This run uses the ASAP7 PDK with modified .lib files. The gates' delay, capacitance and power values were changed, so the results differ from those of the original ASAP7. The other PDK files (.lef, .gds, wire RC) are unchanged.

`src/rtl/led_stretch_pkg.sv`:
```
// Shared constants and state encoding for the LED event stretcher.
// Optional PWM dimming is enabled with LED_STRETCH_PWM_EN.
package led_stretch_pkg;

  localparam int ON_CYCLES_DEF  = 12500000;
  localparam int GAP_CYCLES_DEF = 6250000;
  localparam int CNT_W_DEF      = 24;
  localparam int PEND_W_DEF     = 3;

  typedef logic [1:0] state_t;

  localparam state_t ST_IDLE = 2'd0;
  localparam state_t ST_ON   = 2'd1;
  localparam state_t ST_GAP  = 2'd2;

endpackage

```
`src/rtl/led_stretch_ch.sv`:
```
// One LED channel: blink FSM, shared ON/GAP timer, pend queue
// and sticky overflow flag.
module led_stretch_ch
  import led_stretch_pkg::*;
#(
  parameter int ON_CYCLES  = ON_CYCLES_DEF,
  parameter int GAP_CYCLES = GAP_CYCLES_DEF,
  parameter int CNT_W      = CNT_W_DEF,
  parameter int PEND_W     = PEND_W_DEF
) (
  input  logic clk,
  input  logic reset,
  input  logic i_evt,
  input  logic i_clr,
  input  logic i_pwm_on,
  output logic o_led,
  output logic o_busy,
  output logic o_ovf
);

  localparam logic [CNT_W-1:0]  ON_LAST  = CNT_W'(ON_CYCLES - 1);
  localparam logic [CNT_W-1:0]  GAP_LAST = CNT_W'(GAP_CYCLES - 1);
  localparam logic [PEND_W-1:0] PEND_MAX = '1;

  state_t            r_state;
  state_t            w_state_nxt;
  logic [CNT_W-1:0]  r_timer;
  logic [CNT_W-1:0]  w_timer_nxt;
  logic [PEND_W-1:0] r_pend;
  logic [PEND_W-1:0] w_pend_nxt;
  logic              w_queue;
  logic              w_ovf_set;
  logic              r_ovf;
  logic              r_led;
  logic              r_busy;

  always_comb begin
    w_state_nxt = r_state;
    w_timer_nxt = r_timer;
    w_pend_nxt  = r_pend;
    w_queue     = 1'b0;
    w_ovf_set   = 1'b0;
    unique case (r_state)
      ST_IDLE: begin
        if (i_evt) begin
          w_state_nxt = ST_ON;
          w_timer_nxt = '0;
        end
      end
      ST_ON: begin
        w_queue = i_evt;
        if (r_timer == ON_LAST) begin
          w_state_nxt = ST_GAP;
          w_timer_nxt = '0;
        end else begin
          w_timer_nxt = r_timer + 1'b1;
        end
      end
      ST_GAP: begin
        if (r_timer == GAP_LAST) begin
          w_timer_nxt = '0;
          // a queued blink wins; a same-cycle event replaces it in the queue
          if (r_pend != '0) begin
            w_state_nxt = ST_ON;
            if (!i_evt) w_pend_nxt = r_pend - 1'b1;
          end else if (i_evt) begin
            w_state_nxt = ST_ON;
          end else begin
            w_state_nxt = ST_IDLE;
          end
        end else begin
          w_timer_nxt = r_timer + 1'b1;
          w_queue     = i_evt;
        end
      end
      default: begin
        w_state_nxt = ST_IDLE;
        w_timer_nxt = '0;
      end
    endcase
    if (w_queue) begin
      if (r_pend == PEND_MAX) w_ovf_set = 1'b1;
      else                    w_pend_nxt = r_pend + 1'b1;
    end
  end

  always_ff @(posedge clk) begin
    if (reset) begin
      r_state <= ST_IDLE;
      r_timer <= '0;
      r_pend  <= '0;
      r_ovf   <= 1'b0;
      r_led   <= 1'b0;
      r_busy  <= 1'b0;
    end else begin
      r_state <= w_state_nxt;
      r_timer <= w_timer_nxt;
      r_pend  <= w_pend_nxt;
      r_ovf   <= w_ovf_set | (r_ovf & ~i_clr);
      r_led   <= (w_state_nxt == ST_ON) & i_pwm_on;
      r_busy  <= (w_state_nxt != ST_IDLE);
    end
  end

  assign o_led  = r_led;
  assign o_busy = r_busy;
  assign o_ovf  = r_ovf;

endmodule

```
`src/rtl/led_event_stretcher.sv`:
```
// N_CH independent LED blink stretchers with event queueing.
// Define LED_STRETCH_PWM_EN to add a shared 4-bit duty dimmer.
module led_event_stretcher
  import led_stretch_pkg::*;
#(
  parameter int N_CH       = 4,
  parameter int ON_CYCLES  = ON_CYCLES_DEF,
  parameter int GAP_CYCLES = GAP_CYCLES_DEF,
  parameter int CNT_W      = CNT_W_DEF,
  parameter int PEND_W     = PEND_W_DEF
) (
  input  logic            clk,
  input  logic            reset,
  input  logic [N_CH-1:0] evt_in,
  input  logic [N_CH-1:0] clr_overflow,
`ifdef LED_STRETCH_PWM_EN
  input  logic [3:0]      duty,
`endif
  output logic [N_CH-1:0] led_out,
  output logic [N_CH-1:0] busy,
  output logic [N_CH-1:0] overflow
);

  logic w_pwm_on;

`ifdef LED_STRETCH_PWM_EN
  logic [3:0] r_pwm_cnt;

  always_ff @(posedge clk) begin
    if (reset) r_pwm_cnt <= '0;
    else       r_pwm_cnt <= r_pwm_cnt + 1'b1;
  end

  assign w_pwm_on = (r_pwm_cnt < duty);
`else
  assign w_pwm_on = 1'b1;
`endif

  for (genvar g = 0; g < N_CH; g++) begin : g_ch
    led_stretch_ch #(
      .ON_CYCLES  (ON_CYCLES),
      .GAP_CYCLES (GAP_CYCLES),
      .CNT_W      (CNT_W),
      .PEND_W     (PEND_W)
    ) u_ch (
      .clk      (clk),
      .reset    (reset),
      .i_evt    (evt_in[g]),
      .i_clr    (clr_overflow[g]),
      .i_pwm_on (w_pwm_on),
      .o_led    (led_out[g]),
      .o_busy   (busy[g]),
      .o_ovf    (overflow[g])
    );
  end

endmodule
```
`config.mk`:
```
export PLATFORM = asap7
export DESIGN_NAME = led_event_stretcher
export DESIGN_NICKNAME = d
export VERILOG_FILES = /design/src/rtl/led_stretch_pkg.sv /design/src/rtl/led_stretch_ch.sv /design/src/rtl/led_event_stretcher.sv
export SDC_FILE = /design/constraint.sdc
export NUM_CORES = 1
export LEC_CHECK = 0
export BC_NLDM_LIB_FILES = /design/modified/asap7sc7p5t_AO_RVT_FF_nldm_211120.lib /design/modified/asap7sc7p5t_INVBUF_RVT_FF_nldm_220122.lib /design/modified/asap7sc7p5t_OA_RVT_FF_nldm_211120.lib /design/modified/asap7sc7p5t_SIMPLE_RVT_FF_nldm_211120.lib /design/modified/asap7sc7p5t_SEQ_RVT_FF_nldm_220123.lib
export BUFFER_PORTS_ARGS = -buffer_cell BUFx4_ASAP7_75t_R
export CAP_MARGIN = 15
export CORE_UTILIZATION = 45
export CORNER = BC
export CTS_CLUSTER_DIAMETER = 8
export CTS_CLUSTER_SIZE = 25
export DETAILED_ROUTE_END_ITERATION = 12
export PLACE_DENSITY_LB_ADDON = 0.08
export SLEW_MARGIN = 10
export SYNTH_ARGS = -nofsm -noshare
export SYNTH_HDL_FRONTEND = slang
export SYNTH_SLANG_ARGS = --single-unit
```
`constraint.sdc`:
```
# times in ps, capacitances in fF
create_clock -name clk -period 355 [get_ports clk]
set_input_delay 53.25 -clock clk [delete_from_list [all_inputs] [get_ports clk]]
set_output_delay 53.25 -clock clk [all_outputs]
set_load 2 [all_outputs]
```
`asap7_excerpts/config.mk`:
```
# Some lines of asap7/config.mk
# A value set with ?= is a default, which the design's own settings replace.
export DONT_USE_CELLS          = *x1p*_ASAP7* *xp*_ASAP7*
export DONT_USE_CELLS          += SDF* ICG*
export IO_PLACER_H             ?= M4
export IO_PLACER_V             ?= M5
export MIN_ROUTING_LAYER       ?= M2
export MIN_CLK_ROUTING_LAYER   ?= M4
export MAX_ROUTING_LAYER       ?= M7
```
`asap7_excerpts/tech.lef`:
```
# Some lines of asap7/lef/asap7_tech_1x_201209.lef
LAYER M1
  TYPE ROUTING ;
  DIRECTION VERTICAL ;
  PITCH 0.036 ;
  WIDTH 0.018 ;
END M1
LAYER M2
  TYPE ROUTING ;
  DIRECTION HORIZONTAL ;
  WIDTH 0.018 ;
  PITCH 0.045 0.036 ;
END M2
LAYER M3
  TYPE ROUTING ;
  DIRECTION VERTICAL ;
  PITCH 0.036 ;
  WIDTH 0.018 ;
END M3
LAYER M4
  TYPE ROUTING ;
  DIRECTION HORIZONTAL ;
  PITCH 0.048 ;
  WIDTH 0.024 ;
END M4
LAYER M5
  TYPE ROUTING ;
  DIRECTION VERTICAL ;
  PITCH 0.048 ;
  WIDTH 0.024 ;
END M5
LAYER M6
  TYPE ROUTING ;
  DIRECTION HORIZONTAL ;
  PITCH 0.064 ;
  WIDTH 0.032 ;
END M6
LAYER M7
  TYPE ROUTING ;
  DIRECTION VERTICAL ;
  PITCH 0.064 ;
  WIDTH 0.032 ;
  TYPE ROUTING ;
  DIRECTION VERTICAL ;
END M7
# Some lines of asap7/lef/asap7sc7p5t_28_R_1x_220121a.lef
SITE asap7sc7p5t
  CLASS CORE ;
  SIZE 0.054 BY 0.270 ;
END asap7sc7p5t
```
`asap7_excerpts/setRC.tcl`:
```
# Some lines of asap7/setRC.tcl
# Resistance in kohm and capacitance in fF, per um of wire. Final timing uses extracted values instead.
set_layer_rc -layer M2 -resistance 4.62311E-02 -capacitance 1.84542E-01
set_layer_rc -layer M3 -resistance 3.63251E-02 -capacitance 1.53955E-01
set_layer_rc -layer M4 -resistance 2.03083E-02 -capacitance 1.89434E-01
set_layer_rc -layer M5 -resistance 1.93005E-02 -capacitance 1.71593E-01
set_layer_rc -layer M6 -resistance 1.18619E-02 -capacitance 1.76146E-01
set_layer_rc -layer M7 -resistance 1.25311E-02 -capacitance 1.47030E-01
set_wire_rc -signal -resistance 3.23151E-02 -capacitance 1.73323E-01
set_wire_rc -clock -resistance 5.13971E-02 -capacitance 1.44549E-01
```
`asap7_excerpts/modified/cells.lib`:
```
/* modified .lib: these are not the original PDK's values */
/* Excerpt of the modified library that the flow read. Cells: for some kinds of gate, the type with
   the most total area after synthesis (run 1). It also covers part of the worst setup path after
   synthesis (run 1). Some of that path's arcs have their delay table, with only the index points
   near the path's slews and loads. Where several tables fit an arc's edges, the slowest sets its
   delay; tables that set no delay on this path are left out. The other tables are samples, cut to
   their first index points. All files have the units and conditions of the first. Other cells,
   attributes and tables are omitted. */
/* /design/modified/asap7sc7p5t_AO_RVT_FF_nldm_211120.lib (modified) */
library (asap7sc7p5t_AO_RVT_FF_nldm_211120) {
  delay_model : table_lookup;
  capacitive_load_unit (1,ff);
  leakage_power_unit : "1pW";
  time_unit : "1ps";
  voltage_unit : "1V";
  nom_voltage : 0.77;
  lu_table_template (delay_template_7x7_x1) {
    variable_1 : input_net_transition;
    variable_2 : total_output_net_capacitance;
  }
  cell (AO21x1_ASAP7_75t_R) {
    area : 0.08748;
    leakage_power () {
      value : 151.728;
    }
    pin (Y) {
      direction : output;
      function : "(A1 * A2) + (B)";
    }
    pin (A1) {
      direction : input;
      capacitance : 0.446406;
      rise_capacitance : 0.446406;
      fall_capacitance : 0.44035;
    }
    pin (A2) {
      direction : input;
      capacitance : 0.456605;
      rise_capacitance : 0.456605;
      fall_capacitance : 0.456481;
    }
    pin (B) {
      direction : input;
      capacitance : 0.456813;
      rise_capacitance : 0.451309;
      fall_capacitance : 0.456813;
    }
  }
  cell (AO31x2_ASAP7_75t_R) {
    area : 0.23328;
    pin (Y) {
      direction : output;
      function : "(A1 * A2 * A3) + (B)";
      timing () {
        related_pin : "B";
        timing_sense : positive_unate;
        timing_type : combinational;
        when : "(A1 * A2 * !A3)";
        cell_fall (delay_template_7x7_x1) {
          index_1 ("5, 10, 20");
          index_2 ("1.44, 2.88, 5.76");
          values ( \
            "19.8977, 22.9675, 28.1965", \
            "21.9252, 25.0955, 30.4248", \
            "26.0229, 29.0519, 34.309" \
          );
        }
      }
    }
    pin (A1) {
      direction : input;
      capacitance : 0.890359;
      rise_capacitance : 0.878573;
      fall_capacitance : 0.890359;
    }
    pin (A2) {
      direction : input;
      capacitance : 0.833522;
      rise_capacitance : 0.833522;
      fall_capacitance : 0.832342;
    }
    pin (A3) {
      direction : input;
      capacitance : 0.826272;
      rise_capacitance : 0.826272;
      fall_capacitance : 0.825142;
    }
    pin (B) {
      direction : input;
      capacitance : 0.717099;
      rise_capacitance : 0.717099;
      fall_capacitance : 0.716609;
    }
  }
}
/* /design/modified/asap7sc7p5t_INVBUF_RVT_FF_nldm_220122.lib (modified) */
library (asap7sc7p5t_INVBUF_RVT_FF_nldm_211120) {
  lu_table_template (delay_template_7x7_x1) {
    variable_1 : input_net_transition;
    variable_2 : total_output_net_capacitance;
  }
  cell (BUFx2_ASAP7_75t_R) {
    area : 0.0729;
    leakage_power () {
      value : 214.837;
    }
    pin (Y) {
      direction : output;
      function : "A";
    }
    pin (A) {
      direction : input;
      capacitance : 0.432782;
      rise_capacitance : 0.432782;
      fall_capacitance : 0.43253;
    }
  }
  cell (BUFx6f_ASAP7_75t_R) {
    area : 0.1458;
    pin (Y) {
      direction : output;
      function : "A";
      timing () {
        related_pin : "A";
        timing_sense : positive_unate;
        timing_type : combinational;
        cell_rise (delay_template_7x7_x1) {
          index_1 ("10, 20");
          index_2 ("2.88, 5.76");
          values ( \
            "17.092, 19.3567", \
            "20.4891, 22.7801" \
          );
        }
      }
    }
    pin (A) {
      direction : input;
      capacitance : 0.99987;
      rise_capacitance : 0.99987;
      fall_capacitance : 0.997215;
    }
  }
  cell (INVx1_ASAP7_75t_R) {
    area : 0.04374;
    leakage_power () {
      value : 45.3365;
    }
    pin (Y) {
      direction : output;
      function : "!A";
      timing () {
        related_pin : "A";
        timing_sense : negative_unate;
        timing_type : combinational;
        cell_rise (delay_template_7x7_x1) {
          index_1 ("5, 10, 20");
          index_2 ("0.72, 1.44");
          values ( \
            "6.17767, 8.52665", \
            "7.93568, 10.5269", \
            "10.4236, 13.8655" \
          );
        }
      }
    }
    pin (A) {
      direction : input;
      capacitance : 0.471764;
      rise_capacitance : 0.471738;
      fall_capacitance : 0.471764;
    }
  }
}
/* /design/modified/asap7sc7p5t_OA_RVT_FF_nldm_211120.lib (modified) */
library (asap7sc7p5t_OA_RVT_FF_nldm_211120) {
  lu_table_template (delay_template_7x7_x1) {
    variable_1 : input_net_transition;
    variable_2 : total_output_net_capacitance;
  }
  power_lut_template (power_template_7x7_x1) {
    variable_1 : input_transition_time;
    variable_2 : total_output_net_capacitance;
  }
  cell (OA211x2_ASAP7_75t_R) {
    area : 0.11664;
    pin (Y) {
      direction : output;
      function : "(A1 * B * C) + (A2 * B * C)";
      timing () {
        related_pin : "B";
        timing_sense : positive_unate;
        timing_type : combinational;
        when : "(A1 * !A2 * C)";
        cell_rise (delay_template_7x7_x1) {
          index_1 ("10, 20");
          index_2 ("1.44, 2.88, 5.76");
          values ( \
            "27.9363, 31.7571, 38.1129", \
            "30.7759, 34.5974, 40.9479" \
          );
        }
      }
    }
    pin (A1) {
      direction : input;
      capacitance : 0.411286;
      rise_capacitance : 0.407846;
      fall_capacitance : 0.411286;
    }
    pin (A2) {
      direction : input;
      capacitance : 0.433518;
      rise_capacitance : 0.433251;
      fall_capacitance : 0.433518;
    }
    pin (B) {
      direction : input;
      capacitance : 0.332133;
      rise_capacitance : 0.332133;
      fall_capacitance : 0.327021;
    }
    pin (C) {
      direction : input;
      capacitance : 0.339918;
      rise_capacitance : 0.339918;
      fall_capacitance : 0.333748;
    }
  }
  cell (OAI21x1_ASAP7_75t_R) {
    area : 0.11664;
    leakage_power () {
      value : 168.497;
    }
    pin (Y) {
      direction : output;
      function : "(!A1 * !A2) + (!B)";
      timing () {
        related_pin : "A2";
        timing_sense : negative_unate;
        timing_type : combinational;
        cell_rise (delay_template_7x7_x1) {
          index_1 ("20, 40");
          index_2 ("0.72, 1.44");
          values ( \
            "14.1277, 17.0211", \
            "17.6486, 21.1818" \
          );
        }
      }
      internal_power () {
        related_pin : "B";
        when : "(!A1 * A2)";
        rise_power (power_template_7x7_x1) {
          index_1 ("5, 10");
          index_2 ("0.72, 1.44, 2.88");
          values ( \
            "0.479714, 0.48899, 0.501891", \
            "0.468601, 0.474198, 0.486025" \
          );
        }
      }
    }
    pin (A1) {
      direction : input;
      capacitance : 0.9418;
      rise_capacitance : 0.9418;
      fall_capacitance : 0.930939;
    }
    pin (A2) {
      direction : input;
      capacitance : 0.819979;
      rise_capacitance : 0.818984;
      fall_capacitance : 0.819979;
    }
    pin (B) {
      direction : input;
      capacitance : 1.04796;
      rise_capacitance : 1.04749;
      fall_capacitance : 1.04796;
    }
  }
}
/* /design/modified/asap7sc7p5t_SIMPLE_RVT_FF_nldm_211120.lib (modified) */
library (asap7sc7p5t_SIMPLE_RVT_FF_nldm_250407) {
  lu_table_template (delay_template_7x7) {
    variable_1 : input_net_transition;
    variable_2 : total_output_net_capacitance;
  }
  power_lut_template (power_template_7x7) {
    variable_1 : input_transition_time;
    variable_2 : total_output_net_capacitance;
  }
  cell (AND3x1_ASAP7_75t_R) {
    area : 0.08748;
    cell_leakage_power : 80.6029;
    leakage_power () {
      value : 80.6029;
    }
    pin (Y) {
      direction : output;
      function : "(A * B * C)";
      timing () {
        related_pin : "A";
        timing_sense : positive_unate;
        timing_type : combinational;
        cell_rise (delay_template_7x7) {
          index_1 ("5, 10, 20");
          index_2 ("0.72, 1.44, 2.88");
          values ( \
            "13.6292, 15.8443, 19.6268", \
            "14.7158, 16.9186, 20.6951", \
            "16.8696, 19.0839, 22.8724" \
          );
        }
      }
      internal_power () {
        related_pin : "C";
        rise_power (power_template_7x7) {
          index_1 ("5, 10, 20");
          index_2 ("0.72, 1.44, 2.88");
          values ( \
            "0.275215, 0.282689, 0.291708", \
            "0.2671, 0.274493, 0.28354", \
            "0.25957, 0.264407, 0.272466" \
          );
        }
      }
    }
    pin (A) {
      direction : input;
      capacitance : 0.574923;
      rise_capacitance : 0.574131;
      fall_capacitance : 0.574923;
    }
    pin (B) {
      direction : input;
      capacitance : 0.538953;
      rise_capacitance : 0.538953;
      fall_capacitance : 0.529123;
    }
    pin (C) {
      direction : input;
      capacitance : 0.567967;
      rise_capacitance : 0.567967;
      fall_capacitance : 0.557461;
    }
  }
  cell (NAND2x1_ASAP7_75t_R) {
    area : 0.08748;
    cell_leakage_power : 97.1203;
    leakage_power () {
      value : 97.1203;
    }
    pin (Y) {
      direction : output;
      function : "(!A) + (!B)";
      timing () {
        related_pin : "A";
        timing_sense : negative_unate;
        timing_type : combinational;
        cell_rise (delay_template_7x7) {
          index_1 ("5, 10");
          index_2 ("0.72, 1.44");
          values ( \
            "6.82435, 8.58634", \
            "8.2667, 10.0392" \
          );
        }
      }
    }
    pin (A) {
      direction : input;
      capacitance : 0.744496;
      rise_capacitance : 0.744496;
      fall_capacitance : 0.721264;
    }
    pin (B) {
      direction : input;
      capacitance : 0.745579;
      rise_capacitance : 0.744469;
      fall_capacitance : 0.745579;
    }
  }
  cell (NOR2x1_ASAP7_75t_R) {
    area : 0.08748;
    cell_leakage_power : 116.517;
    leakage_power () {
      value : 116.517;
    }
    pin (Y) {
      direction : output;
      function : "(!A * !B)";
      timing () {
        related_pin : "A";
        timing_sense : negative_unate;
        timing_type : combinational;
        cell_rise (delay_template_7x7) {
          index_1 ("5, 10");
          index_2 ("0.72, 1.44");
          values ( \
            "8.85511, 11.3205", \
            "10.4457, 12.9898" \
          );
        }
      }
    }
    pin (A) {
      direction : input;
      capacitance : 1.12212;
      rise_capacitance : 1.08433;
      fall_capacitance : 1.12212;
    }
    pin (B) {
      direction : input;
      capacitance : 1.13732;
      rise_capacitance : 1.13732;
      fall_capacitance : 1.1353;
    }
  }
  cell (OR3x1_ASAP7_75t_R) {
    area : 0.08748;
    cell_leakage_power : 124.499;
    leakage_power () {
      value : 124.499;
    }
    pin (Y) {
      direction : output;
      function : "(A) + (B) + (C)";
    }
    pin (A) {
      direction : input;
      capacitance : 0.549104;
      rise_capacitance : 0.549104;
      fall_capacitance : 0.548072;
    }
    pin (B) {
      direction : input;
      capacitance : 0.515077;
      rise_capacitance : 0.505226;
      fall_capacitance : 0.515077;
    }
    pin (C) {
      direction : input;
      capacitance : 0.542865;
      rise_capacitance : 0.531857;
      fall_capacitance : 0.542865;
    }
  }
  cell (OR4x1_ASAP7_75t_R) {
    area : 0.10206;
    pin (Y) {
      direction : output;
      function : "(A) + (B) + (C) + (D)";
      timing () {
        related_pin : "C";
        timing_sense : positive_unate;
        timing_type : combinational;
        cell_fall (delay_template_7x7) {
          index_1 ("10, 20");
          index_2 ("0.72, 1.44, 2.88");
          values ( \
            "34.4529, 38.2688, 44.5327", \
            "36.803, 40.6141, 46.8784" \
          );
        }
      }
    }
    pin (A) {
      direction : input;
      capacitance : 0.551821;
      rise_capacitance : 0.551821;
      fall_capacitance : 0.550519;
    }
    pin (B) {
      direction : input;
      capacitance : 0.515462;
      rise_capacitance : 0.505801;
      fall_capacitance : 0.515462;
    }
    pin (C) {
      direction : input;
      capacitance : 0.514361;
      rise_capacitance : 0.503719;
      fall_capacitance : 0.514361;
    }
    pin (D) {
      direction : input;
      capacitance : 0.529572;
      rise_capacitance : 0.518003;
      fall_capacitance : 0.529572;
    }
  }
  cell (XOR2x2_ASAP7_75t_R) {
    area : 0.16038;
    cell_leakage_power : 227.117;
    leakage_power () {
      value : 227.117;
    }
    pin (Y) {
      direction : output;
      function : "(A * !B) + (!A * B)";
      timing () {
        related_pin : "A";
        timing_sense : non_unate;
        timing_type : combinational;
        cell_rise (delay_template_7x7) {
          index_1 ("5, 10, 20");
          index_2 ("1.44, 2.88, 5.76");
          values ( \
            "36.6146, 40.7124, 47.6881", \
            "38.9404, 43.0448, 50.0191", \
            "42.9853, 47.0931, 54.0718" \
          );
        }
      }
    }
    pin (A) {
      direction : input;
      capacitance : 0.896243;
      rise_capacitance : 0.826847;
      fall_capacitance : 0.896243;
    }
    pin (B) {
      direction : input;
      capacitance : 0.973566;
      rise_capacitance : 0.973566;
      fall_capacitance : 0.96768;
    }
  }
}
/* /design/modified/asap7sc7p5t_SEQ_RVT_FF_nldm_220123.lib (modified) */
library (asap7sc7p5t_SEQ_RVT_FF_nldm_220123) {
  lu_table_template (delay_template_7x7) {
    variable_1 : input_net_transition;
    variable_2 : total_output_net_capacitance;
  }
  power_lut_template (passive_power_template_7x1) {
    variable_1 : input_transition_time;
  }
  cell (DFFHQNx1_ASAP7_75t_R) {
    area : 0.2916;
    leakage_power () {
      value : 188.373;
    }
    pin (QN) {
      direction : output;
      function : "IQN";
      timing () {
        related_pin : "CLK";
        timing_sense : non_unate;
        timing_type : rising_edge;
        cell_fall (delay_template_7x7) {
          index_1 ("5, 10");
          index_2 ("0.72, 1.44");
          values ( \
            "30.6099, 33.9995", \
            "32.0587, 35.4512" \
          );
        }
      }
    }
    pin (CLK) {
      direction : input;
      capacitance : 0.375847;
      rise_capacitance : 0.372563;
      fall_capacitance : 0.375847;
      internal_power () {
        when : "(!D * !QN)";
        fall_power (passive_power_template_7x1) {
          index_1 ("5, 10, 20");
          values ( \
            "0.635046, 0.62992, 0.625358" \
          );
        }
      }
    }
    pin (D) {
      direction : input;
      capacitance : 0.447372;
      rise_capacitance : 0.447372;
      fall_capacitance : 0.445864;
    }
    ff (IQN,IQNN) {
      clocked_on : "CLK";
      next_state : "!D";
    }
  }
}
```
The following results are with the modified .lib, not the original.
; Cells and area after synthesis (run 1), for the excerpt's cell types
[synth_cell_usage]
columns = cell_type, count, area_um2
row1 = DFFHQNx1, 124, 36.158
row2 = AND3x1, 66, 5.774
row3 = OAI21x1, 39, 4.549
row4 = NAND2x1, 51, 4.461
row5 = OR3x1, 47, 4.112
row6 = XOR2x2, 23, 3.689
row7 = BUFx2, 50, 3.645
row8 = OR4x1, 31, 3.164
row9 = INVx1, 70, 3.062
row10 = AO21x1, 22, 1.925
row11 = OA211x2, 16, 1.866
row12 = NOR2x1, 20, 1.750
row13 = BUFx6f, 3, 0.437
row14 = AO31x2, 1, 0.233
row15 = types not in the excerpt (19), 183, 20.048
row16 = all cells, 746, 94.872

; Cell delays on the worst setup path before layout (run 1)
; No wires, ideal clock.
[synth_launch]
path_kind = reg-to-reg
launch_clk_at_ps = 0.0
[synth_arcs]
columns = cell_type, pins, edge_in_out, input_transition_ps, fanout, load_fF, cell_delay_ps
row1 = DFFHQNx1, CLK->QN, rise->fall, 0.0, 1, 1.00, 30.5
row2 = BUFx6f, A->Y, fall->fall, 13.9, 5, 4.05, 20.4
row3 = OR4x1, A->Y, fall->fall, 9.4, 1, 0.72, 30.1
row4 = AO31x2, B->Y, fall->fall, 13.4, 5, 2.86, 26.4
row5 = OR4x1, C->Y, fall->fall, 14.3, 1, 1.00, 36.9
row6 = BUFx6f, A->Y, fall->fall, 15.3, 9, 5.79, 22.3
row7 = OR3x2, A->Y, fall->fall, 11.4, 7, 4.70, 40.2
row8 = OR3x1, C->Y, fall->fall, 24.5, 3, 2.36, 37.5
row9 = OAI21x1, A2->Y, fall->rise, 22.2, 1, 0.33, 12.9
row10 = OA211x2, B->Y, rise->rise, 16.0, 1, 1.00, 28.5
row11 = BUFx6f, A->Y, rise->rise, 12.2, 1, 0.45, 15.9
[synth_capture]
t_arrival_ps = 301.6
required_ps = 340.8
setup_slack_ps = 39.2

The following results are with the modified .lib, not the original.
==> results of run 1 <==
[final timing paths]
| check | from | to | slack [ps] | cells past startpoint |
|---|---|---|---|---|
| worst max register to register | g_ch[1].u_ch.r_timer[7] | g_ch[1].u_ch.r_timer[22] | 47 | 7 |
| worst max-delay path | g_ch[1].u_ch.r_timer[7] | g_ch[1].u_ch.r_timer[22] | 47 | 7 |
| worst min-delay path | clr_overflow[3] | g_ch[3].u_ch.o_ovf | 5 | 3 |
| worst min register to register | g_ch[3].u_ch.r_timer[3] | g_ch[3].u_ch.r_timer[3] | 41 | 2 |
[per-stage QoR]
stage | total power, W | worst slack [ps] | utilization (%) | std cells | area, sq um
global placement | 0.000570 | 35.0 | 46.8 | 830 | 96.9
floorplan | 0.000560 | 39.2 | - | 746 | 94.9
detailed placement | 0.000571 | 32.4 | 46.8 | 830 | 96.9
finish | 0.00111 | 47.2 | 49.6 | 860 | 103
CTS | 0.00112 | 45.3 | 49.6 | 860 | 103
global route | 0.00114 | 36.7 | 49.6 | 860 | 103
[worst max-delay path, delay by kind of cell, from the launching register on]
kind            cells  cell delay (ps)
simple gates        5              207
flops               1               42
compound gates      1               16
xor+xnor            1               27
[synth_stat cells (2+ instances only)]
cell type | number | share of area, %
AOI21x1 | 15 | 1.8
AND3x1 | 66 | 6.1
AOI211x1 | 6 | 1.1
OR3x1 | 47 | 4.3
OR2x2 | 27 | 2.5
OR5x1 | 15 | 1.8
XNOR2x1 | 2 | 0.37
BUFx6f | 3 | 0.46
OAI21x1 | 39 | 4.8
AO221x1 | 2 | 0.31
XNOR2x2 | 10 | 1.7
BUFx2 | 50 | 3.8
AND2x2 | 55 | 5.1
NOR2x1 | 20 | 1.8
INVx1 | 70 | 3.2
AO32x1 | 2 | 0.25
NAND2x1 | 51 | 4.7
DFFHQNx1 | 124 | 38
AND4x1 | 18 | 1.9
AND5x1 | 3 | 0.37
NOR3x1 | 3 | 0.51
OR4x1 | 31 | 3.3
OAI22x1 | 3 | 0.46
NAND3x1 | 4 | 0.68
OA21x2 | 14 | 1.5
AO21x1 | 22 | 2.0
XOR2x2 | 23 | 3.9
OA211x2 | 16 | 2.0
[power groups by stage]
stage / clock network [W] / registers [W] / logic (W)
final: 0.000557 / 0.000478 / 0.0000785
after global routing: 0.000582 / 0.000478 / 0.0000832
after CTS: 0.000563 / 0.000477 / 0.0000792
after detailed placement: 0 / 0.000492 / 0.0000789
after global placement: 0 / 0.000492 / 0.0000783
after floorplan: 0 / 0.000487 / 0.0000729
[cell type report]
| type | count | area, sq um | share of cell area [%] |
|---|---|---|---|
| Multi-Input combinational cell | 499 | 51.6 | 50.2 |
| Inverter | 70 | 3.06 | 2.98 |
| Clock inverter | 1 | 0.0729 | 0.0709 |
| Clock buffer | 29 | 5.82 | 5.66 |
| Sequential cell | 124 | 36.2 | 35.2 |
| Timing Repair Buffer | 31 | 3.02 | 2.94 |
| Tap cell | 106 | 3.09 | 3.01 |
[layer usage]
metal	share of wire, %	vias up	wire length (um)	track usage, %
M7	0	-	0	0
M6	0	0	0	0
M5	1.5	0	23	1.67
M4	5.4	33	84	2.35
M3	50	208	769	14.4
M2	43	3363	670	16.9
M1	-	2550	-	-
[flip-flops by register name (all words and copies together) (netlist names)]
name,cells
g_ch.u_ch.r_state,7
g_ch.u_ch.r_timer,96
g_ch.u_ch.o_busy,4
g_ch.u_ch.o_led,1
g_ch.u_ch.o_ovf,4
g_ch.u_ch.r_pend,12
[cells by family after synthesis]
kind of cell,after synthesis
flops,124
xor+xnor,35
buf+inv,123
simple gates,341
compound gates,123
==> key figures, run 1 <==
Power and ir drop
  • P_leak: 100 nW
  • Sw frac: 19.3%
  • Internal power: 0.000898 W
  • NetSw: ~0.00022 W
  • PD cells: 10800 nW/um^2
  • Combinational share of power: 7.1%
  • Register share of total power: between 40 and 50%
  • Worst IR Drop VDD: 3910 uV
  • Clock share of power: 50.0%

Global routing
  • Number of global-route vias before repair: slightly below 6k
  • Gr usage total: 7.25%
  • Largest net degree at the start of global routing: 23
  • Remaining global-route overflow: 0
  • First-pass GRT wire length: about 2.6 mm

Drt
  • Number of routed nets with antenna violations: 0
  • Wire per inst: 1.80 um
  • Pre-antenna DRT Iters: 4
  • Post-Route WL: 1.55 mm
  • Drt drc: 0
  • Vias: 6154
  • Vias/cell: 7.16
  • Initial drt markers: 146

Place
  • IO Port Bufs: 21
  • GP Congestion: 0.544
  • Detail Placement HPWL: approximately 1.1 mm

Logic synthesis
  • Adder-cell area share of the yosys netlist: 0%
  • Warnings from Yosys: 1
  • Main synth FF type: DFFHQNx1
  • Post-synthesis compound-gate area fraction: 15.1%
  • Post-synth cell types: 33
  • Cell area after synthesis: 94.9 sq um
  • XOR/XNOR share of the synthesized area: 5.95%
  • Sequential area share after synthesis: 38.1%
  • Syn Nets: 756
  • Cell count after synthesis: around 750
  • Main combinational cell family by area after synthesis: simple AND/OR/NAND/NOR gates
  • Syn Area/Cell: roughly 0.13 sq um
  • Simple logic cell fraction of the synthesized area: around a third
  • Register bit total from synthesis: 124
  • Async set or reset register ratio after synthesis: 0%

Floorplanning
  • Die ar.: 273 sq um
  • Num ports: 22
  • Starting density of the core: a little under half
  • Die Wd: 16.5 um
  • Core Rows: 53
  • CORE AREA: 207 sq um
  • Die Ht: 16.5 um

Clock tree
  • Hold buffers post-CTS: 0
  • Total CTS buffers: 17
  • # clock sinks: roughly 120
  • Reg clk slew, reported paths: 13 ps
  • CTS tree: built
  • Post-CTS Setup Bufs: 0
  • H-tree levels: 4
  • Resized cells post-CTS: 0
  • Worst skew pair latency: between 70 and 80 ps
  • Clk buf depth: 2
  • CTS Root Cell: BUFx4

Setup path
  • Max stage delay cell, worst path: OR5x1
  • WS Path Type: flop to flop
  • Crit Path Max Fanout: 5
  • Crit path launch type: flop
  • Crit. End Element: flop
  • WP data required: 417 ps
  • Arrival time at the worst endpoint: 369 ps
  • CP max stage delay: roughly 57 ps
  • Cell chain of the critical path: OR5x1 > OR3x1 > OR5x1 > OR3x1 > OR2x2 > XNOR2x1 > AOI211x1

Final layout
  • Most common cell after layout, fill and taps aside: DFFHQNx1
  • Filler cells: 1057
  • Diode count: 0
  • Final #Nets: 753
  • Most frequent cells in the layout: 124 x DFFHQNx1, 70 x INVx1, 66 x AND3x1
  • Proportion of layout cells with a drive suffix above 1: 27.7%
  • P&R area growth vs syn: 8.34%

STA
  • Final setup viols: 0
  • Final hold viol count: 0
  • Worst hold slack: 5.00 ps
  • Fmax: approximately 3.2 GHz
  • RSZ-0062 raised after global routing: false
  • Clk_skew: 4.08 ps
  • Final Cycle Share: about 87%
  • Slew Viols, Final: 0
  • Worst slew pin tran: 89.8 ps
  • Fin Setup TNS: 0 ps
  • Fin crit period: approximately 300 ps
  • Worst slew margin: between 70% and 80%

Flow run
  • Max-Cap Viols: 0

Worst hold path
  • Hold WC Path Type: input port to flop

Run status
  • Status: completed
No activity file was read; power rests on OpenSTA's default activity.
==> run 2, diff against run 1 <==
- CORE_MARGIN: not set -> 2.5
- GPL_TIMING_DRIVEN: not set -> 0
- PLACE_DENSITY_LB_ADDON: 0.08 -> 0.25
The following results are with the modified .lib, not the original.
==> key figures, run 2 (same netlist as run 1, synthesis figures left out) <==
Drt
  • Initial drt markers: 118
  • Vias: 6306
  • Number of routed nets with antenna violations: 0
  • WL M2: about 700 um
  • Vias/cell: 6.97
  • Pre-antenna DRT Iters: 3
  • Drt drc: 0
  • DR WL M4: between 80 and 90 um
  • Wire per inst: 1.77 um
  • Post-Route WL: 1.60 mm
  • Routed wl M3: 775 um

STA
  • Worst slew pin tran: between 50 and 60 ps
  • Final hold viol count: 0
  • Fmax: approximately 3 GHz
  • Slew Viols, Final: 0
  • Final setup viols: 0
  • Worst slew margin: 82.3%
  • Fin crit period: 331 ps
  • Fin Setup TNS: 0 ps
  • Final Cycle Share: 93.2%
  • RSZ-0062 raised after global routing: false
  • Worst hold slack: 6.33 ps
  • Clk_skew: 5.47 ps

Floorplanning
  • Die ar.: 381 sq um
  • CORE AREA: around 210 sq um
  • Core Rows: 53
  • Starting density of the core: approximately 46%
  • Die Wd: 19.5 um
  • Die Ht: 19.5 um
  • Num ports: 22

Place
  • GP Congestion: between 0.5 and 0.6
  • IO Port Bufs: 20
  • Detail Placement HPWL: between 1 and 1.5 mm

Setup path
  • Arrival time at the worst endpoint: 400 ps
  • Reg2reg start: g_ch[0].u_ch.r_timer[0]
  • Crit. End Element: flop
  • Crit Path Max Fanout: 9
  • Crit path launch type: flop
  • WS Path Type: flop to flop
  • Critical path origin: g_ch[0].u_ch.r_timer[0]
  • WP data required: 424 ps

Final layout
  • Final #Nets: 796
  • Largest Register: g_ch.u_ch.r_timer
  • Biggest regs: g_ch.u_ch.r_timer (96), g_ch.u_ch.r_pend (12), g_ch.u_ch.r_state (7)
  • Proportion of layout cells with a drive suffix above 1: 31.8%
  • Diode count: 0
  • Max reg flops: 96
  • Most common cell after layout, fill and taps aside: DFFHQNx1
  • P&R area growth vs syn: 12.1%
  • Most frequent cells in the layout: 124 x DFFHQNx1, 70 x INVx1, 66 x AND3x1

Global routing
  • Largest net degree at the start of global routing: 17
  • Gr usage total: 5.10%
  • Remaining global-route overflow: 0
  • Number of global-route vias before repair: 5921
  • First-pass GRT wire length: 2.67 mm

Worst hold path
  • Hold WC Path Type: input port to flop
  • Worst Min Path Start: clr_overflow[0]

Clock tree
  • Clk buf depth: 2
  • Reg clk slew, reported paths: 13 ps
  • CTS Root Cell: BUFx4
  • CTS tree: built
  • # clock sinks: 124
  • Worst skew pair latency: just under 80 ps
  • Total CTS buffers: 17
  • Hold buffers post-CTS: 0
  • Post-CTS Setup Bufs: 0
  • H-tree levels: 4
  • Resized cells post-CTS: 0

Power and ir drop
  • PD cells: 10800 nW/um^2
  • P_leak: ~110 nW
  • Worst IR Drop VDD: between 3000 and 4000 uV

Flow run
  • Max-Cap Viols: 0

Run status
  • Status: completed
run 2: through the flow:
| step | util (%) | power, W | setup WS (ps) | cell area [sq um] | instances |
|---|---|---|---|---|---|
| after floorplan | - | 0.000560 | 39.2 | 94.9 | 746 |
| final | 51.4 | 0.00115 | 24.1 | 106 | 905 |
| after global placement | 48.3 | 0.000577 | 10.1 | 100 | 872 |
| after CTS | 51.3 | 0.00116 | 23.6 | 106 | 904 |
| after global routing | 51.4 | 0.00118 | 15.8 | 106 | 905 |
| after detailed placement | 48.3 | 0.000578 | 6.90 | 100 | 872 |
run 2: per-layer routing:
metal	vias to the layer above	global-route usage, %	part of all wire (%)
M1	2636	-	-
M2	3403	11.8	44
M3	232	9.93	48
M4	35	1.45	5.5
M5	0	1.63	2.4
M6	0	0	0
M7	-	0	0
run 2: worst max-delay path, cell delays in order (launching register included):
cell and delay [ps]:
DFFHQNx1 35, BUFx6f 21, OR4x1 32, AO31x2 29
OR4x1 39, BUFx6f 23, OR3x2 42, OR3x1 39
OAI21x1 14, OA211x2 29, BUFx6f 16
run 2: worst paths after layout:
check / end / slack [ps] / cells past startpoint
worst max register to register: g_ch[0].u_ch.r_timer[21] / 24 / 10
worst min-delay path: g_ch[0].u_ch.o_ovf / 6 / 3
worst max-delay path: g_ch[0].u_ch.r_timer[21] / 24 / 10
worst min register to register: g_ch[2].u_ch.r_timer[13] / 41 / 2
run 2: area by class of cell:
cell class                      instances  area, sq um
Multi-Input combinational cell        499         51.6
Clock inverter                          6        0.569
Sequential cell                       124         36.2
Buffer                                 53         4.08
Timing Repair Buffer                   21         2.11
Tap cell                              106         3.09
Fill cell                            1021          101
Clock buffer                           26         5.74
Inverter                               70         3.06
run 2: report_power, final:
| group | switching, W | internal (W) | total, W |
|---|---|---|---|
| logic | 0.0000438 | 0.0000459 | 0.0000898 |
| clock network | 0.000190 | 0.000400 | 0.000590 |
| registers | 0.00000554 | 0.000467 | 0.000472 |
==> run 3, diff against run 2 <==
- CORE_MARGIN: 2.5 -> not set
- CORE_UTILIZATION: 45 -> 60
The following results are with the modified .lib, not the original.
==> key figures, run 3 (same netlist as run 1, synthesis figures left out) <==
Run status
  • Status: completed

STA
  • RSZ-0062 raised after global routing: false
  • Final Cycle Share: between 90 and 100%
  • Fin crit period: between 300 and 400 ps
  • Final hold viol count: 0
  • Clk_skew: between 3 and 4 ps
  • Worst slew pin tran: approximately 61 ps
  • Final setup viols: 0
  • Fin Setup TNS: 0 ps
  • Worst slew margin: 80.9%
  • Fmax: 3.03 GHz
  • Slew Viols, Final: 0

Setup path
  • Bufs and invs on worst path: 3
  • CP max stage delay: ~43 ps
  • Top Family by Delay on Critical Path: simple AND/OR/NAND/NOR gates
  • Crit. End Element: flop
  • Crit Path Max Fanout: 9
  • Arrival time at the worst endpoint: a little under 400 ps
  • Max stage delay cell, worst path: OR3x2
  • Top cell by count, worst path: BUFx6f
  • Critical path origin: g_ch[0].u_ch.r_timer[0]
  • Crit path launch type: flop
  • WS Path Type: flop to flop
  • Cell chain of the critical path: BUFx6f > OR4x1 > AO31x2 > OR4x1 > BUFx6f > OR3x2 > OR3x1 > OAI21x1 > OA211x2 > BUFx6f
  • WP data required: between 400 and 500 ps
  • Reg2reg start: g_ch[0].u_ch.r_timer[0]

Power and ir drop
  • Internal power: 0.000846 W
  • Post-layout power: 0.00106 W
  • Clock share of power: 46.8%
  • Worst IR Drop VDD: about 3300 uV
  • Register share of total power: 44.7%
  • PD cells: 10100 nW/um^2
  • Combinational share of power: under 10%
  • NetSw: 0.000211 W
  • P_leak: 105 nW
  • Sw frac: 20.0%

Floorplanning
  • Core Rows: 46
  • Die Wd: 14.6 um
  • Num ports: 22
  • Die ar.: 212 sq um
  • Starting density of the core: 61.0%
  • CORE AREA: 156 sq um
  • Die Ht: about 15 um

Clock tree
  • H-tree levels: 4
  • Hold buffers post-CTS: 0
  • Reg clk slew, reported paths: 12 ps
  • Resized cells post-CTS: 0
  • CTS Root Cell: BUFx4
  • Post-CTS Setup Bufs: 0
  • Clk buf depth: 2
  • Total CTS buffers: 17
  • Worst skew pair latency: 75 ps
  • CTS tree: built
  • # clock sinks: 124

Drt
  • DR WL M4: 91 um
  • Routed wl M3: 776 um
  • Number of routed nets with antenna violations: 0
  • Drt drc: 0
  • Post-Route WL: between 1.5 and 2 mm
  • Vias/cell: 7.17
  • Top sig layer: M5
  • Wire per inst: 1.70 um
  • WL M2: 623 um
  • Initial drt markers: between 150 and 200
  • Pre-antenna DRT Iters: 4
  • Vias: 6371

Global routing
  • Gr usage total: 8.98%
  • Number of global-route vias before repair: 5965
  • First-pass GRT wire length: 2.58 mm
  • Remaining global-route overflow: 0
  • Largest net degree at the start of global routing: 17

Place
  • IO Port Bufs: 20
  • Placed Area: 99.6 sq um
  • Placed cells: 858
  • GP Congestion: 0.556
  • Detail Placement HPWL: 1.12 mm

Worst hold path
  • Hold WC Path Type: input port to flop
  • Worst Min Path Start: clr_overflow[3]

Flow run
  • Max-Cap Viols: 0

Final layout
  • Post-route insts no fill: about 890
  • Fin util: 67.4%
  • P&R area growth vs syn: 10.5%
  • Largest Register: g_ch.u_ch.r_timer
  • Most common cell after layout, fill and taps aside: DFFHQNx1
  • Final instance area: between 100 and 150 sq um
  • Diode count: 0
  • Most frequent cells in the layout: 124 x DFFHQNx1, 70 x INVx1, 66 x AND3x1
  • Biggest regs: g_ch.u_ch.r_timer (96), g_ch.u_ch.r_pend (12), g_ch.u_ch.r_state (7)
  • Final #Nets: 795
  • Proportion of layout cells with a drive suffix above 1: a little under a third
  • Max reg flops: 96
[run 3: area by class of cell]
cell class / instances / area (sq um)
Buffer: 53 / 4.08
Clock buffer: 27 / 4.99
Clock inverter: 4 / 0.292
Fill cell: 805 / 50.7
Inverter: 70 / 3.06
Multi-Input combinational cell: 499 / 51.6
Sequential cell: 124 / 36.2
Tap cell: 92 / 2.68
Timing Repair Buffer: 20 / 2.04
[run 3: final timing paths]
path	endpoint	slack [ps]	cells past startpoint
worst max-delay path	g_ch[0].u_ch.r_timer[21]	25	10
worst min-delay path	g_ch[3].u_ch.o_ovf	6	3
worst max register to register	g_ch[0].u_ch.r_timer[21]	25	10
worst min register to register	g_ch[2].u_ch.r_timer[13]	41	2
[run 3: power groups by stage]
stage	Sequential, W	Combinational (W)	Clock [W]
after CTS	0.000473	0.0000895	0.000501
after global placement	0.000488	0.0000882	0
final	0.000473	0.0000894	0.000495
after floorplan	0.000487	0.0000729	0
after global routing	0.000473	0.0000938	0.000516
after detailed placement	0.000488	0.0000891	0
[run 3: stage by stage]
| stage | hold slack (ps) | worst slack, ps |
|---|---|---|
| 2_1_floorplan | 39.4 | 39.2 |
| 3_3_place_gp | 40.8 | 9.43 |
| 3_5_place_dp | 41.1 | 7.94 |
| 4_1_cts | 3.78 | 26.7 |
| 5_1_grt | 1.64 | 15.4 |
| 6_report | 5.51 | 25.4 |
[run 3: worst min-delay path, stage by stage]
cell and delay, ps:
BUFx4 19, OAI22x1 7, AND2x2 11
[run 3: routing by layer]
| metal | vias up | GRT usage, % |
|---|---|---|
| M5 | 0 | 2.26 |
| M3 | 248 | 18.6 |
| M2 | 3460 | 20.6 |
| M1 | 2634 | - |
| M4 | 29 | 2.17 |
| M6 | 0 | 0 |
| M7 | - | 0 |
